<file path="src/rtl/booth_mul_arbiter.sv">
// Round-robin sequencer sharing one signed Booth multiplier among NREQ requesters.
// Define BOOTH_ARB_TIMEOUT_EN to bound WAIT by TIMEOUT cycles (rsp_err on abort).
module booth_mul_arbiter #(
    parameter int NREQ    = 4,
    parameter int W       = 4,
    parameter int TIMEOUT = 15,
    localparam int IW     = (NREQ > 1) ? $clog2(NREQ) : 1
) (
    input  logic                clk,
    input  logic                rst,
    input  logic [NREQ-1:0]     req,
    input  logic [NREQ*W-1:0]   req_x,
    input  logic [NREQ*W-1:0]   req_y,
    output logic [NREQ-1:0]     gnt,
    output logic [NREQ-1:0]     rsp_valid,
    output logic [2*W-1:0]      rsp_z,
    output logic [IW-1:0]       rsp_id,
    output logic                rsp_err,
    output logic                busy,
    output logic                mul_start,
    output logic [W-1:0]        mul_x,
    output logic [W-1:0]        mul_y,
    input  logic                mul_valid,
    input  logic [2*W-1:0]      mul_z
);

    typedef enum logic [1:0] {
        S_IDLE,
        S_ISSUE,
        S_WAIT,
        S_RESP
    } state_e;

    state_e          state_q, state_d;
    logic [IW-1:0]   ptr_q, ptr_d;
    logic [IW-1:0]   id_q, id_d;
    logic [NREQ-1:0] gnt_q, gnt_d;
    logic [NREQ-1:0] rsp_valid_q, rsp_valid_d;
    logic [2*W-1:0]  rsp_z_q, rsp_z_d;
    logic            busy_q, busy_d;
    logic            mul_start_q, mul_start_d;
    logic [W-1:0]    mul_x_q, mul_x_d;
    logic [W-1:0]    mul_y_q, mul_y_d;
    logic            sel_hit;
    logic [IW-1:0]   sel_id;

`ifdef BOOTH_ARB_TIMEOUT_EN
    localparam int CW = $clog2(TIMEOUT + 1);
    logic [CW-1:0] cnt_q, cnt_d;
    logic [CW-1:0] cnt_inc;
    logic          rsp_err_q, rsp_err_d;

    assign cnt_inc = cnt_q + CW'(1);
    assign rsp_err = rsp_err_q;
`else
    assign rsp_err = 1'b0;
`endif

    // First set request at or above ptr, wrapping past NREQ-1.
    always_comb begin
        int idx;
        idx     = 0;
        sel_hit = 1'b0;
        sel_id  = '0;
        for (int k = 0; k < NREQ; k++) begin
            idx = int'(ptr_q) + k;
            if (idx >= NREQ) begin
                idx = idx - NREQ;
            end
            if (!sel_hit && req[idx]) begin
                sel_hit = 1'b1;
                sel_id  = IW'(idx);
            end
        end
    end

    always_comb begin
        state_d     = state_q;
        ptr_d       = ptr_q;
        id_d        = id_q;
        gnt_d       = '0;
        rsp_valid_d = '0;
        rsp_z_d     = rsp_z_q;
        busy_d      = busy_q;
        mul_start_d = 1'b0;
        mul_x_d     = mul_x_q;
        mul_y_d     = mul_y_q;
`ifdef BOOTH_ARB_TIMEOUT_EN
        cnt_d       = cnt_q;
        rsp_err_d   = 1'b0;
`endif
        unique case (state_q)
            S_IDLE: begin
                if (sel_hit) begin
                    state_d     = S_ISSUE;
                    id_d        = sel_id;
                    mul_x_d     = req_x[int'(sel_id)*W +: W];
                    mul_y_d     = req_y[int'(sel_id)*W +: W];
                    gnt_d       = NREQ'(1) << sel_id;
                    mul_start_d = 1'b1;
                    busy_d      = 1'b1;
                end
            end
            S_ISSUE: begin
                state_d = S_WAIT;
`ifdef BOOTH_ARB_TIMEOUT_EN
                cnt_d   = '0;
`endif
            end
            S_WAIT: begin
                if (mul_valid) begin
                    state_d     = S_RESP;
                    rsp_z_d     = mul_z;
                    rsp_valid_d = NREQ'(1) << id_q;
`ifdef BOOTH_ARB_TIMEOUT_EN
                end else if (cnt_inc == CW'(TIMEOUT)) begin
                    state_d     = S_RESP;
                    rsp_z_d     = '0;
                    rsp_err_d   = 1'b1;
                    rsp_valid_d = NREQ'(1) << id_q;
                end else begin
                    cnt_d = cnt_inc;
`endif
                end
            end
            S_RESP: begin
                state_d = S_IDLE;
                busy_d  = 1'b0;
                ptr_d   = (id_q == IW'(NREQ - 1)) ? '0 : id_q + IW'(1);
            end
            default: state_d = S_IDLE;
        endcase
    end

    always_ff @(posedge clk or negedge rst) begin
        if (!rst) begin
            state_q     <= S_IDLE;
            ptr_q       <= '0;
            id_q        <= '0;
            gnt_q       <= '0;
            rsp_valid_q <= '0;
            rsp_z_q     <= '0;
            busy_q      <= 1'b0;
            mul_start_q <= 1'b0;
            mul_x_q     <= '0;
            mul_y_q     <= '0;
        end else begin
            state_q     <= state_d;
            ptr_q       <= ptr_d;
            id_q        <= id_d;
            gnt_q       <= gnt_d;
            rsp_valid_q <= rsp_valid_d;
            rsp_z_q     <= rsp_z_d;
            busy_q      <= busy_d;
            mul_start_q <= mul_start_d;
            mul_x_q     <= mul_x_d;
            mul_y_q     <= mul_y_d;
        end
    end

`ifdef BOOTH_ARB_TIMEOUT_EN
    always_ff @(posedge clk or negedge rst) begin
        if (!rst) begin
            cnt_q     <= '0;
            rsp_err_q <= 1'b0;
        end else begin
            cnt_q     <= cnt_d;
            rsp_err_q <= rsp_err_d;
        end
    end
`endif

    assign gnt       = gnt_q;
    assign rsp_valid = rsp_valid_q;
    assign rsp_z     = rsp_z_q;
    assign rsp_id    = id_q;
    assign busy      = busy_q;
    assign mul_start = mul_start_q;
    assign mul_x     = mul_x_q;
    assign mul_y     = mul_y_q;

endmodule

</file>
<file path="config.mk">
export PLATFORM = asap7
export DESIGN_NAME = booth_mul_arbiter
export DESIGN_NICKNAME = d
export VERILOG_FILES = /design/src/rtl/booth_mul_arbiter.sv
export SDC_FILE = /design/constraint.sdc
export NUM_CORES = 1
export LEC_CHECK = 0
export ABC_AREA = 1
export BUFFER_PORTS_ARGS = -buffer_cell BUFx4_ASAP7_75t_R
export CORE_UTILIZATION = 40
export CORNER = BC
export CTS_CLUSTER_DIAMETER = 5
export DETAILED_ROUTE_END_ITERATION = 12
export PLACE_DENSITY = 0.67
export SYNTH_ARGS = -nofsm -noshare
export SYNTH_HDL_FRONTEND = slang
export SYNTH_SLANG_ARGS = --single-unit
</file>
<file path="constraint.sdc">
# times in ps, capacitances in fF
create_clock -name clk -period 740 [get_ports clk]
set_input_delay 74 -clock clk [delete_from_list [all_inputs] [get_ports clk]]
set_output_delay 74 -clock clk [all_outputs]
set_load 2 [all_outputs]
</file>
## Word level (Yosys, flattened, before mapping)

Cells that the tools add are included.

- Register bits: 32
- Input bits: 47
- Output and inout port bits: 29
- Word-level logic and storage cells: 84

- Add/sub/neg operators: 8
- Order comparisons: 8
- Equality and inequality tests: 6
- Shift-type cells: 4
- Muxes and demuxes: 36
- Reduce and logical (&&, ||, !) cells: 12

Operators with widths:

| kind | count |
|---|---|
| $lt A32 B4 Y1 const B | 4 |
| $mux W32 | 4 |
| $shiftx A16 B5 Y4 | 2 |
| $mux W4 | 4 |
| $mux W1 | 15 |
| $mux W2 | 7 |
| $sub A3 B3 Y4 const B | 3 |
| $ge A3 B3 Y1 const B | 3 |
| $bmux W1 S2 | 4 |
| $pmux W2 S4 | 1 |
| $reduce_and A2 Y1 | 4 |
| $shl A1 B2 Y4 const A | 2 |
| $add A2 B2 Y3 const B | 2 |
| $eq A2 B2 Y1 const B | 3 |
| $ne A2 B2 Y1 const B | 2 |
| $sub A2 B3 Y4 const B | 1 |
| $add A2 B1 Y3 const B | 1 |
| $ge A2 B3 Y1 const B | 1 |
| $logic_and A1 B1 Y1 | 3 |
| $logic_not A1 Y1 | 3 |
| $add A2 B1 Y2 const B | 1 |
| $eq A2 B1 Y1 const B | 1 |
| $logic_not A2 Y1 | 1 |
| $pmux W1 S2 | 1 |
| $reduce_bool A2 Y1 | 1 |

## Longest topological paths before layout

Gate-level depths: netlist of run 1.

- Depth in word-level cells: 18
- Depth in mapped cells: 14
- Mapped depth without buffers: 12

## Worst setup path before layout of run 1

No wires, ideal clock.

- Path kind: flip-flop to flip-flop
- Start: register ptr_q[1]
- End: register mul_y_q[0] (netlist: mul_y[0])
- Library setup time: 15.1 ps
- Arrival time: 238.5 ps
- Required time: 724.9 ps
- Setup slack: 486.4 ps
- Cell stages (with the launch flop): 13
- Path buffers: 1
- Period minus slack after synthesis: 253.6 ps
- Cells stage by stage: DFFASRHQNx1 -> XOR2x2 -> INVx2 -> NAND2x2 -> NAND2x2 -> NAND2x2 -> INVx1 -> OAI21x1 -> BUFx6f -> NAND2x1 -> AOI21x1 -> NOR2x1 -> AOI21x1

- Cells in the longest elaborated chain, start to end: 16
- Elaborated cells between the ends (all ways): 43
- Those cells by class: add/sub (7); order compare (4); shift (1); mux (24); reduce/logical (7)

Ends and longest elaborated chain:

| item | RTL line | text |
|---|---|---|
| start: declaration | 35 | `logic [IW-1:0] ptr_q, ptr_d;` |
| start signal: assignment | 149 | `ptr_q <= ptr_d;` |
| branches (longest 16 deep; another with $sub A3 B3 Y4) | -- |  |
| end signal: assignment | 157 | `mul_y_q <= mul_y_d;` |
| end: declaration | 43 | `logic [W-1:0] mul_y_q, mul_y_d;` |

Parallel ways; which one is timed is not known. The select of a mux whose other input is x is not followed.
A chain may end at the register's enable or synchronous reset.

## Final worst setup path of run 1

- Start: register ptr_q[0]
- End: register mul_y_q[0] (netlist: mul_y[0])

The elaborated chain is that of the path after synthesis.

==> insert_results.sql, run 1 <==
INSERT INTO impl_metrics (metric_group, metric, value, unit) VALUES
('run_status', 'outcome', 'finished, final reports clean', ''),
('route', 'firstDrtPassIters', '3', ''),
('cts', 'postCtsResizedCells', '0', ''),
('route', 'drtIter0Drc', '59', ''),
('global_routing', 'track_usage', '0.0663', ''),
('cts', 'clock_tree.htree_level_count', '2', ''),
('timing', 'final-hold-violation-count', '0', ''),
('cts', 'root_buffer', 'BUFx2', ''),
('power', 'vdd.ir_drop.worst', '3.60', 'mV'),
('synth', 'synthArstFlopShare', '1.00', ''),
('power', 'p_leak', '21.8', 'nW'),
('placement', 'place_area', '41.8', 'um^2'),
('setup_path', 'timing.critical_path.required', '764', 'ps'),
('setup_path', 'critPathArrivalTime', '387', 'ps'),
('job', 'drv.max_cap_violation_count', '0', ''),
('cts', 'cts_inserted_buffers', '5', ''),
('timing', 'worst_case_clock_skew', '2.48', 'ps'),
('die', 'rows', '32', ''),
('global_routing', 'grt-ovfl-total', '0', ''),
('power', 'power-per-cell-area', '13300', 'nW/um^2'),
('setup_path', 'timing_worst_setup_path_type', 'register to register', ''),
('placement', 'port_buffers', '74', ''),
('final_layout', 'antenna_cells', '0', ''),
('synth', 'netlist_top_cells_count', 'NAND2x1 (51), INVx1 (40), DFFASRHQNx1 (32), NOR2x1 (29), OAI21x1 (23)', ''),
('timing', 'fin_crit_sh', '0.490', ''),
('final_layout', 'final.fill_count', '463', ''),
('die', 'dieHeight', '11.0', 'um'),
('global_routing', 'number_of_global_route_vias_before_repair', '2454', ''),
('setup_path', 'timing.critical_path.fanout_max', '18', ''),
('timing', 'slew_viol_final', '0', ''),
('cts', 'clkSinkCount', '32', ''),
('setup_path', 'crit_path_start_kind', 'register', ''),
('synth', 'register_area_share_after_synthesis', '0.377', ''),
('global_routing', 'grt_max_degree', '33', ''),
('synth', 'dominant_combinational_cell_family_by_area_after_synthesis', 'simple AND/OR/NAND/NOR gates', ''),
('die', 'io_pins', '76', ''),
('synth', 'arithmetic_cell_share_of_the_synthesized_area_counting_full_adders_half_adders_and_majority_gates', '0', ''),
('synth', 'synth_xor_xnor_area_share', '0.00997', ''),
('final_layout', 'post-route-cell-area', '42.9', 'um^2'),
('route', 'via_count', '2315', ''),
('route', 'detail-route-antenna-nets', '0', ''),
('timing', 'maxSlewHeadroom', '0.565', ''),
('route', 'detail_route.wl_per_cell', '1.45', 'um'),
('cts', 'insertion_delay', '37', 'ps'),
('cts', 'tritoncts', 'built', ''),
('synth', 'synthesized_area_fraction_occupied_by_ao_oa_aoi_and_oai_cells', '0.213', ''),
('synth', 'synth_largest_type_area_fraction', '0.377', ''),
('synth', 'yosys_most_used_dff', 'DFFASRHQNx1', ''),
('final_layout', 'drive_above_1_share', '0.265', ''),
('route', 'drc', '0', ''),
('cts', 'postCtsSetupBuffers', '0', ''),
('timing', 'worst_pin_slew', '139', 'ps'),
('synth', 'synthDistinctLibCells', '21', ''),
('timing', 'grt_setup_unrepaired', 'no', ''),
('placement', 'gpl.final_weighted_congestion', '0.529', ''),
('synth', 'warning_count_from_the_yosys_run', '1', ''),
('synth', 'synthMostInstantiatedCell', 'NAND2x1', ''),
('cts', 'cts_buffer_depth', '2', ''),
('synth', 'syn-cell-area', '32.2', 'um^2'),
('die', 'design.die.area', '120', 'um^2'),
('die', 'initial_core_util', '0.418', ''),
('synth', 'postSynthCellCount', '257', ''),
('synth', 'yosys.area_share.simple', '0.303', ''),
('synth', 'post_synthesis_sequential_element_count', '32', ''),
('placement', 'post-dp-hpwl', '505', 'um'),
('timing', 'min_period', '363', 'ps'),
('route', 'route.final.wire_length', '610', 'um'),
('global_routing', 'grt_pass1_wl', '1.06', 'mm'),
('synth', 'post_synth.cell_area_avg', '0.125', 'um^2'),
('cts', 'post_cts_hold_buffer_count', '0', ''),
('timing', 'fin_setup_tns', '0', 'ps'),
('synth', 'yosysTopAreaCell', 'DFFASRHQNx1', ''),
('route', 'viasPerCell', '5.49', ''),
('timing', 'setup_violations', '0', ''),
('die', 'core', '77.0', 'um^2'),
('final_layout', 'area_overhead_vs_synth', '33.2', '%'),
('synth', 'synth_area_leaders', 'DFFASRHQNx1 (38%), NAND2x1 (14%), OAI21x1 (8.3%), AOI21x1 (8.0%), NOR2x1 (7.9%)', ''),
('timing', 'max_freq', '2760', 'MHz'),
('final_layout', 'fin_nets', '404', ''),
('hold_path', 'holdCritPathClass', 'register to register', ''),
('die', 'die_w', '11.0', 'um'),
('cts', 'worst_setup_hold_path_clk_slew', '22', 'ps'),
('setup_path', 'critical_path.endpoint_type', 'register', '');
## stage by stage
| stage | util | worst slack, ps | hold WS, ps | cells | total power [mW] |
|---|---|---|---|---|---|
| floorplan | - | 486 | 37.2 | 288 | 0.455 |
| global placement | 0.544 | 388 | 38.8 | 414 | 0.518 |
| detailed placement | 0.544 | 384 | 39.0 | 414 | 0.521 |
| CTS | 0.557 | 380 | 39.1 | 422 | 0.576 |
| global route | 0.557 | 362 | 40.6 | 422 | 0.598 |
| finish | 0.557 | 377 | 39.4 | 422 | 0.571 |
## registers in the layout, summed over array words and instances (netlist names)
register	count
ptr_q	2
mul_start	1
mul_x	4
rsp_id	2
rsp_valid	4
state_q	2
busy	1
mul_y	4
gnt	4
rsp_z	8
## cells in the final DEF (no fill, tap or decap), drive strengths merged
| cell | instances |
|---|---|
| BUF | 82 |
| NAND2 | 55 |
| INV | 43 |
| DFFASRHQN | 32 |
| TIEHI | 32 |
| NOR2 | 29 |
| OAI21 | 23 |
| AOI21 | 22 |
| AO21 | 17 |
| AND3 | 8 |
| NAND3 | 4 |
| AND2 | 3 |
| NOR3 | 3 |
| XOR2 | 2 |
| OR3 | 1 |
| OA21 | 1 |
| TIELO | 1 |
## final timing paths
kind | from | cells after the start | endpoint | slack (ps)
worst min-delay path | busy$_DFFE_PN0P_ | 1 | busy$_DFFE_PN0P_ | 39
worst max-delay path | ptr_q[0]$_DFFE_PN0P_ | 11 | mul_y[0]$_DFFE_PN0P_ | 377
max in group asynchronous | rst | 1 | mul_start$_DFF_PN0_ | 680
min in group asynchronous | rst | 1 | rsp_z[5]$_DFFE_PN0P_ | 43
worst min register to register | busy$_DFFE_PN0P_ | 1 | busy$_DFFE_PN0P_ | 39
worst max register to register | ptr_q[0]$_DFFE_PN0P_ | 11 | mul_y[0]$_DFFE_PN0P_ | 377
## area by class of cell
type	count	area [um^2]	share of cell area
tie cells	33	1.44	0.0337
flip-flops and latches	32	12.1	0.283
repair buffers	74	7.55	0.176
well taps	64	1.87	0.0436
multi-input cells	168	16.9	0.395
clock buffers	8	1.01	0.0235
inverters	43	1.94	0.0453
## routing by layer
metal  wire (um)  vias up  global-route usage
M7             0        -                   0
M6             0        0                   0
M5            47        0              0.0324
M4            56       48              0.0273
M3           287      117               0.129
M2           219     1191               0.136
M1             -      959                   -
## power by group
| part | switching, mW | internal [mW] |
|---|---|---|
| Combinational | 0.234 | 0.153 |
| Clock | 0.0221 | 0.0333 |
| Sequential | 0.0268 | 0.102 |
| Total | 0.283 | 0.288 |
## worst max-delay path, stage by stage, from the launching register on
cell and delay, ps:
DFFASRHQNx1 94, INVx3 34, NAND2x1 17, NAND2x1 12, NOR2x1 23, NAND2x1 18, OAI21x1 9, OAI21x1 64
INVx2 29, NOR2x1 18, AOI21x1 11, AOI21x1 9
## cell families after synthesis
logic type             after synthesis
AO/OA/AOI/OAI                       63
XOR/XNOR                             2
buffers and inverters               55
flip-flops                          32
other                                2
AND/OR/NAND/NOR                    103
Note: power is estimated with default switching activity, not from simulation.
==> run 2, diff against run 1 <==
--- a/config.mk
+++ b/config.mk
@@ -5,13 +5,13 @@
 export SDC_FILE = /design/constraint.sdc
 export NUM_CORES = 1
 export LEC_CHECK = 0
-export ABC_AREA = 1
+export ABC_AREA = 0
 export BUFFER_PORTS_ARGS = -buffer_cell BUFx4_ASAP7_75t_R
 export CORE_UTILIZATION = 40
 export CORNER = BC
 export CTS_CLUSTER_DIAMETER = 5
 export DETAILED_ROUTE_END_ITERATION = 12
-export PLACE_DENSITY = 0.67
+export PLACE_DENSITY = 0.69
 export SYNTH_ARGS = -nofsm -noshare
 export SYNTH_HDL_FRONTEND = slang
 export SYNTH_SLANG_ARGS = --single-unit
==> constraint.sdc (replaced) <==
# times in ps, capacitances in fF
create_clock -name clk -period 340 [get_ports clk]
set_input_delay 34 -clock clk [delete_from_list [all_inputs] [get_ports clk]]
set_output_delay 34 -clock clk [all_outputs]
set_load 2 [all_outputs]
==> insert_results.sql, run 2 <==
INSERT INTO impl_metrics (metric_group, metric, value, unit) VALUES
('synth', 'synth_area_leaders', 'DFFASRHQNx1 (46%), OA211x2 (12%), AO21x1 (6.7%), INVx1 (5.7%), AO221x1 (5.0%)', ''),
('synth', 'synth_largest_type_area_fraction', '0.464', ''),
('final_layout', 'most-common-layout-cells', 'BUFx4 (74), INVx1 (34), DFFASRHQNx1 (32), TIEHIx1 (32), OA211x2 (27)', ''),
('power', 'power.share.sequential', '0.328', ''),
('timing', 'final-hold-violation-count', '0', ''),
('synth', 'warning_count_from_the_yosys_run', '1', ''),
('final_layout', 'multiInputGateArea', '11.2', 'um^2'),
('timing', 'worst_pin_slew', '127', 'ps'),
('route', 'route.final.wire_length', '555', 'um'),
('synth', 'arithmetic_cell_share_of_the_synthesized_area_counting_full_adders_half_adders_and_majority_gates', '0', ''),
('cts', 'post_cts_hold_buffer_count', '0', ''),
('route', 'via_count', '2051', ''),
('timing', 'worst_slack', '103', 'ps'),
('global_routing', 'track_usage', '0.0690', ''),
('final_layout', 'final-seq-area', '12.1', 'um^2'),
('synth', 'synthMostInstantiatedCell', 'INVx1', ''),
('timing', 'maxSlewHeadroom', '0.603', ''),
('synth', 'yosys.area_share.simple', '0.116', ''),
('cts', 'root_buffer', 'BUFx2', ''),
('route', 'detail_route.wl_per_cell', '1.62', 'um'),
('setup_path', 'critPathArrivalTime', '270', 'ps'),
('synth', 'post_synthesis_sequential_element_count', '32', ''),
('route', 'detail-route-antenna-nets', '0', ''),
('final_layout', 'antenna_cells', '0', ''),
('die', 'core', '63.0', 'um^2'),
('final_layout', 'area_overhead_vs_synth', '38.8', '%'),
('route', 'm2_length', '195', 'um'),
('synth', 'yosys_most_used_dff', 'DFFASRHQNx1', ''),
('route', 'drc', '0', ''),
('final_layout', 'fin_nets', '332', ''),
('final_layout', 'final.fill_count', '361', ''),
('timing', 'fin_crit_sh', '0.698', ''),
('power', 'combPwrFrac', '0.557', ''),
('cts', 'postCtsResizedCells', '0', ''),
('timing', 'slew_viol_final', '0', ''),
('cts', 'worst_setup_hold_path_clk_slew', '21', 'ps'),
('job', 'drv.max_cap_violation_count', '0', ''),
('synth', 'register_area_share_after_synthesis', '0.464', ''),
('power', 'p_int', '0.495', 'mW'),
('synth', 'synthDistinctLibCells', '24', ''),
('final_layout', 'drive_above_1_share', '0.460', ''),
('setup_path', 'timing_worst_setup_path_type', 'register to register', ''),
('placement', 'setup_slack_after_placement', '97.7', 'ps'),
('route', 'firstDrtPassIters', '2', ''),
('timing', 'grt_setup_unrepaired', 'no', ''),
('setup_path', 'critical_path.endpoint_type', 'register', ''),
('synth', 'postSynthCellCount', '187', ''),
('cts', 'cts_buffer_depth', '2', ''),
('global_routing', 'grt_max_degree', '33', ''),
('power', 'power.clock.fraction', '0.116', ''),
('cts', 'insertion_delay', '36', 'ps'),
('synth', 'synth_xor_xnor_area_share', '0.0123', ''),
('global_routing', 'grt_pass1_wl', '885', 'um'),
('hold_path', 'holdCritPathClass', 'primary input to async pin', ''),
('die', 'rows', '29', ''),
('cts', 'postCtsSetupBuffers', '0', ''),
('global_routing', 'grt-ovfl-total', '0', ''),
('die', 'initial_core_util', '0.415', ''),
('placement', 'post-dp-hpwl', '441', 'um'),
('timing', 'fin_setup_tns', '0', 'ps'),
('die', 'design.die.area', '102', 'um^2'),
('timing', 'max_freq', '4220', 'MHz'),
('synth', 'syn-cell-area', '26.1', 'um^2'),
('cts', 'clock_tree.htree_level_count', '2', ''),
('synth', 'dominant_combinational_cell_family_by_area_after_synthesis', 'compound AO/OA/AOI/OAI gates', ''),
('final_layout', 'leading_cell_type_in_the_layout_fill_and_taps_excluded', 'BUFx4', ''),
('final_layout', 'fin_util', '0.576', ''),
('route', 'drtIter0Drc', '87', ''),
('synth', 'yosysTopAreaCell', 'DFFASRHQNx1', ''),
('placement', 'port_buffers', '74', ''),
('setup_path', 'timing.critical_path.required', '372', 'ps'),
('power', 'vdd.ir_drop.worst', '3.54', 'mV'),
('setup_path', 'timing.critical_path.fanout_max', '17', ''),
('power', 'netSwitchingFraction', '0.365', ''),
('power', 'p_leak', '17.6', 'nW'),
('power', 'totalPowerFinal', '0.780', 'mW'),
('die', 'die_w', '10.1', 'um'),
('power', 'total_net_switching_power', '0.285', 'mW'),
('route', 'route.m4.wl', '67', 'um'),
('global_routing', 'number_of_global_route_vias_before_repair', '1975', ''),
('die', 'io_pins', '76', ''),
('placement', 'gpl.final_weighted_congestion', '0.510', ''),
('cts', 'cts_inserted_buffers', '5', ''),
('route', 'viasPerCell', '5.98', ''),
('setup_path', 'crit_path_start_kind', 'register', ''),
('cts', 'tritoncts', 'built', ''),
('synth', 'post_synth.cell_area_avg', '0.140', 'um^2'),
('synth', 'netlist_top_cells_count', 'INVx1 (34), DFFASRHQNx1 (32), OA211x2 (27), AO21x1 (20), BUFx2 (12)', ''),
('power', 'power-per-cell-area', '21500', 'nW/um^2'),
('cts', 'clkSinkCount', '32', ''),
('timing', 'min_period', '237', 'ps'),
('die', 'dieHeight', '10.1', 'um'),
('timing', 'worst_case_clock_skew', '2.85', 'ps'),
('synth', 'synthArstFlopShare', '1.00', ''),
('final_layout', 'largest_register_ffs', '8', ''),
('run_status', 'outcome', 'finished, final reports clean', ''),
('timing', 'setup_violations', '0', ''),
('synth', 'synthesized_area_fraction_occupied_by_ao_oa_aoi_and_oai_cells', '0.301', ''),
('route', 'wl_m3', '251', 'um');
-- run 2: metal layers --
layer,GRT usage,part of all wire,vias to the layer above
M1,-,-,802
M2,0.142,0.35,1058
M3,0.127,0.45,145
M4,0.0353,0.12,46
M5,0.0376,0.072,0
M6,0,0,0
M7,0,0,-
-- run 2: power groups by stage --
stage / clock [mW] / combinational (mW) / sequential, mW
2_1_floorplan: 0 / 0.333 / 0.243
3_3_place_gp: 0 / 0.434 / 0.258
3_5_place_dp: 0 / 0.437 / 0.259
4_1_cts: 0.0917 / 0.437 / 0.256
5_1_grt: 0.0963 / 0.454 / 0.258
6_report: 0.0902 / 0.434 / 0.255
-- run 2: kinds of logic (layout without fill, tap and decap cells) --
logic type,count (synthesis),count (layout)
simple gates,33,33
other cells,2,33
flops,32,32
xor+xnor,2,2
compound gates,69,69
buf+inv,49,116
-- run 2: final timing paths --
path / depth (start not counted) / from / to / slack [ps]
worst max-delay path: 5 / ptr_q[1]$_DFFE_PN0P_ / mul_x[0]$_DFFE_PN0P_ / 103
worst min-delay path: 1 / rst / mul_y[2]$_DFFE_PN0P_ / 7
worst min register to register: 2 / rsp_z[0]$_DFFE_PN0P_ / rsp_z[0]$_DFFE_PN0P_ / 48
max in group asynchronous: 1 / rst / rsp_z[5]$_DFFE_PN0P_ / 320
worst max register to register: 5 / ptr_q[1]$_DFFE_PN0P_ / mul_x[0]$_DFFE_PN0P_ / 103
min in group clk: 3 / mul_z[7] / rsp_z[7]$_DFFE_PN0P_ / 26
-- run 2: stage by stage --
stage / std cells / instance area [um^2] / hold slack (ps)
after floorplan: 218 / 27.5 / 17.1
after global placement: 336 / 35.6 / 45.7
after detailed placement: 336 / 35.6 / 45.9
after CTS: 343 / 36.3 / 5.76
after global routing: 343 / 36.3 / 4.26
final: 343 / 36.3 / 6.78
-- run 2: final cells by class --
class | count | share of cell area
clock buffers | 7 | 0.0197
inverters | 35 | 0.0426
multi-input cells | 104 | 0.309
flip-flops and latches | 32 | 0.334
well taps | 58 | 0.0466
tie cells | 33 | 0.0398
repair buffers | 74 | 0.208
-- run 2: critical path: stages (launching register included) --
cell         delay, ps
DFFASRHQNx1         60
INVx1               24
AOI221x1            55
OA211x2             46
OA211x2             22
AO221x1             22
==> run 3, diff against run 2 <==
--- a/config.mk
+++ b/config.mk
@@ -11,7 +11,7 @@
 export CORNER = BC
 export CTS_CLUSTER_DIAMETER = 5
 export DETAILED_ROUTE_END_ITERATION = 12
-export PLACE_DENSITY = 0.69
+export PLACE_DENSITY = 0.72
 export SYNTH_ARGS = -nofsm -noshare
 export SYNTH_HDL_FRONTEND = slang
 export SYNTH_SLANG_ARGS = --single-unit
==> constraint.sdc (replaced) <==
# times in ps, capacitances in fF
create_clock -name clk -period 215 [get_ports clk]
set_input_delay 21.5 -clock clk [delete_from_list [all_inputs] [get_ports clk]]
set_output_delay 21.5 -clock clk [all_outputs]
set_load 2 [all_outputs]
==> insert_results.sql, run 3 (synthesis gave the netlist of run 2 again) <==
INSERT INTO impl_metrics (metric_group, metric, value, unit) VALUES
('final_layout', 'antenna_cells', '0', ''),
('cts', 'tritoncts', 'built', ''),
('placement', 'gpl.final_weighted_congestion', '0.502', ''),
('timing', 'slew_viol_final', '0', ''),
('die', 'design.die.area', '102', 'um^2'),
('cts', 'cts_buffer_depth', '2', ''),
('timing', 'fin_setup_tns', '0', 'ps'),
('global_routing', 'grt-ovfl-total', '0', ''),
('timing', 'setup_violations', '0', ''),
('setup_path', 'critPathArrivalTime', '234', 'ps'),
('power', 'p_leak', '18.0', 'nW'),
('global_routing', 'track_usage', '0.0703', ''),
('setup_path', 'worstSetupStartpoint', 'ptr_q[1]$_DFFE_PN0P_', ''),
('global_routing', 'grt_max_degree', '33', ''),
('route', 'viasPerCell', '5.95', ''),
('timing', 'min_period', '201', 'ps'),
('setup_path', 'critical_path.endpoint_type', 'register', ''),
('setup_path', 'worst_flop_to_flop_path_startpoint', 'ptr_q[1]$_DFFE_PN0P_', ''),
('power', 'vdd.ir_drop.worst', '6.18', 'mV'),
('job', 'drv.max_cap_violation_count', '0', ''),
('die', 'core', '63.0', 'um^2'),
('final_layout', 'most-common-layout-cells', 'BUFx4 (74), INVx1 (34), DFFASRHQNx1 (32), TIEHIx1 (32), OA211x2 (27)', ''),
('route', 'detail_route.wl_per_cell', '1.57', 'um'),
('route', 'drtIter0Drc', '45', ''),
('run_status', 'outcome', 'finished, final reports clean', ''),
('cts', 'worst_setup_hold_path_clk_slew', '23', 'ps'),
('setup_path', 'reg2reg_to', 'mul_x[1]$_DFFE_PN0P_', ''),
('setup_path', 'timing.critical_path.fanout_max', '17', ''),
('route', 'detail-route-antenna-nets', '0', ''),
('power', 'power-per-cell-area', '33900', 'nW/um^2'),
('timing', 'worst_pin_slew', '65.5', 'ps'),
('die', 'io_pins', '76', ''),
('setup_path', 'r2r_slack', '14', 'ps'),
('route', 'route.final.wire_length', '549', 'um'),
('final_layout', 'post-route-cell-area', '36.7', 'um^2'),
('final_layout', 'fin_util', '0.583', ''),
('global_routing', 'number_of_global_route_vias_before_repair', '2014', ''),
('setup_path', 'timing.critical_path.required', '248', 'ps'),
('die', 'initial_core_util', '0.415', ''),
('die', 'rows', '29', ''),
('hold_path', 'holdCritPathClass', 'primary input to async pin', ''),
('cts', 'postCtsResizedCells', '0', ''),
('die', 'die_w', '10.1', 'um'),
('setup_path', 'crit_path_start_kind', 'register', ''),
('timing', 'maxSlewHeadroom', '0.795', ''),
('placement', 'port_buffers', '74', ''),
('route', 'firstDrtPassIters', '4', ''),
('setup_path', 'critPathCapture', 'mul_x[1]$_DFFE_PN0P_', ''),
('final_layout', 'leading_cell_type_in_the_layout_fill_and_taps_excluded', 'BUFx4', ''),
('timing', 'grt_setup_unrepaired', 'no', ''),
('setup_path', 'cell_count_of_the_worst_reg_to_reg_path', '6', ''),
('setup_path', 'timing_worst_setup_path_type', 'register to register', ''),
('final_layout', 'fin_nets', '337', ''),
('route', 'drc', '0', ''),
('cts', 'cts_inserted_buffers', '5', ''),
('die', 'dieHeight', '10.1', 'um'),
('final_layout', 'area_overhead_vs_synth', '40.5', '%'),
('timing', 'max_freq', '4980', 'MHz'),
('placement', 'place_area', '35.9', 'um^2'),
('cts', 'clock_tree.htree_level_count', '2', ''),
('timing', 'final-hold-violation-count', '0', ''),
('final_layout', 'drive_above_1_share', '0.471', ''),
('placement', 'post-dp-hpwl', '437', 'um'),
('cts', 'root_buffer', 'BUFx2', ''),
('timing', 'fin_crit_sh', '0.934', ''),
('timing', 'worst_case_clock_skew', '3.75', 'ps'),
('cts', 'clkSinkCount', '32', ''),
('global_routing', 'grt_pass1_wl', '903', 'um'),
('final_layout', 'largest_register_ffs', '8', ''),
('route', 'via_count', '2078', ''),
('cts', 'insertion_delay', '37', 'ps');
run 3: cell types whose count changed in the layout (fill, tap and decap cells not counted):
cell,delta
BUFx3,+4
BUFx2,+2
BUFx8,-2
BUFx12,+1
INVx3,+1
run 3: power breakdown:
part | internal, mW | switching, mW | total (mW)
Combinational | 0.379 | 0.320 | 0.700
Clock | 0.0708 | 0.0754 | 0.146
Sequential | 0.340 | 0.0613 | 0.401
run 3: layout make-up:
| type | instances | area, um^2 |
|---|---|---|
| fillers | 347 | 26.3 |
| flip-flops and latches | 32 | 12.1 |
| tie cells | 33 | 1.44 |
| clock inverters | 1 | 0.0729 |
| well taps | 58 | 1.69 |
| multi-input cells | 104 | 11.2 |
| clock buffers | 7 | 0.671 |
| repair buffers | 79 | 7.98 |
| inverters | 35 | 1.55 |
run 3: what timing repair did:
item,4_1_cts,5_1_grt
hold buffers,1,0
endpoints found under the hold margin,32,0
setup buffers,0,0
run 3: worst min path at each step:
stage / start / to / slack (ps) / cells after the start
final: rst / mul_y[0]$_DFFE_PN0P_ / 4 / 2
after CTS: rst / mul_y[0]$_DFFE_PN0P_ / 4 / 2
after global routing: rst / mul_y[0]$_DFFE_PN0P_ / 3 / 2
after floorplan: rst / busy$_DFFE_PN0P_ / 5 / 0
after detailed placement: rst / mul_y[0]$_DFFE_PN0P_ / 33 / 1
after global placement: rst / mul_y[2]$_DFFE_PN0P_ / 33 / 1
run 3: per-layer routing:
metal	wire length (um)	vias up	global-route usage
M2	198	1072	0.149
M7	0	-	0
M1	-	813	-
M6	0	0	0
M4	66	47	0.0337
M3	241	146	0.128
M5	42	0	0.0385
run 3: per-stage QoR:
step	power, mW	hold WS (ps)	setup slack (ps)	std cells
2_1_floorplan	0.910	4.60	16.0	218
3_3_place_gp	1.11	33.5	24.4	340
3_5_place_dp	1.11	32.8	20.8	340
4_1_cts	1.26	3.90	15.7	349
5_1_grt	1.30	3.30	9.13	349
6_report	1.25	3.56	14.1	349
run 3: critical path: stages, from the launching register on:
cell and delay, ps:
DFFASRHQNx1 59, INVx1 24, AOI221x1 14, BUFx3 26
OA211x2 27, OA211x2 22, AO221x1 22
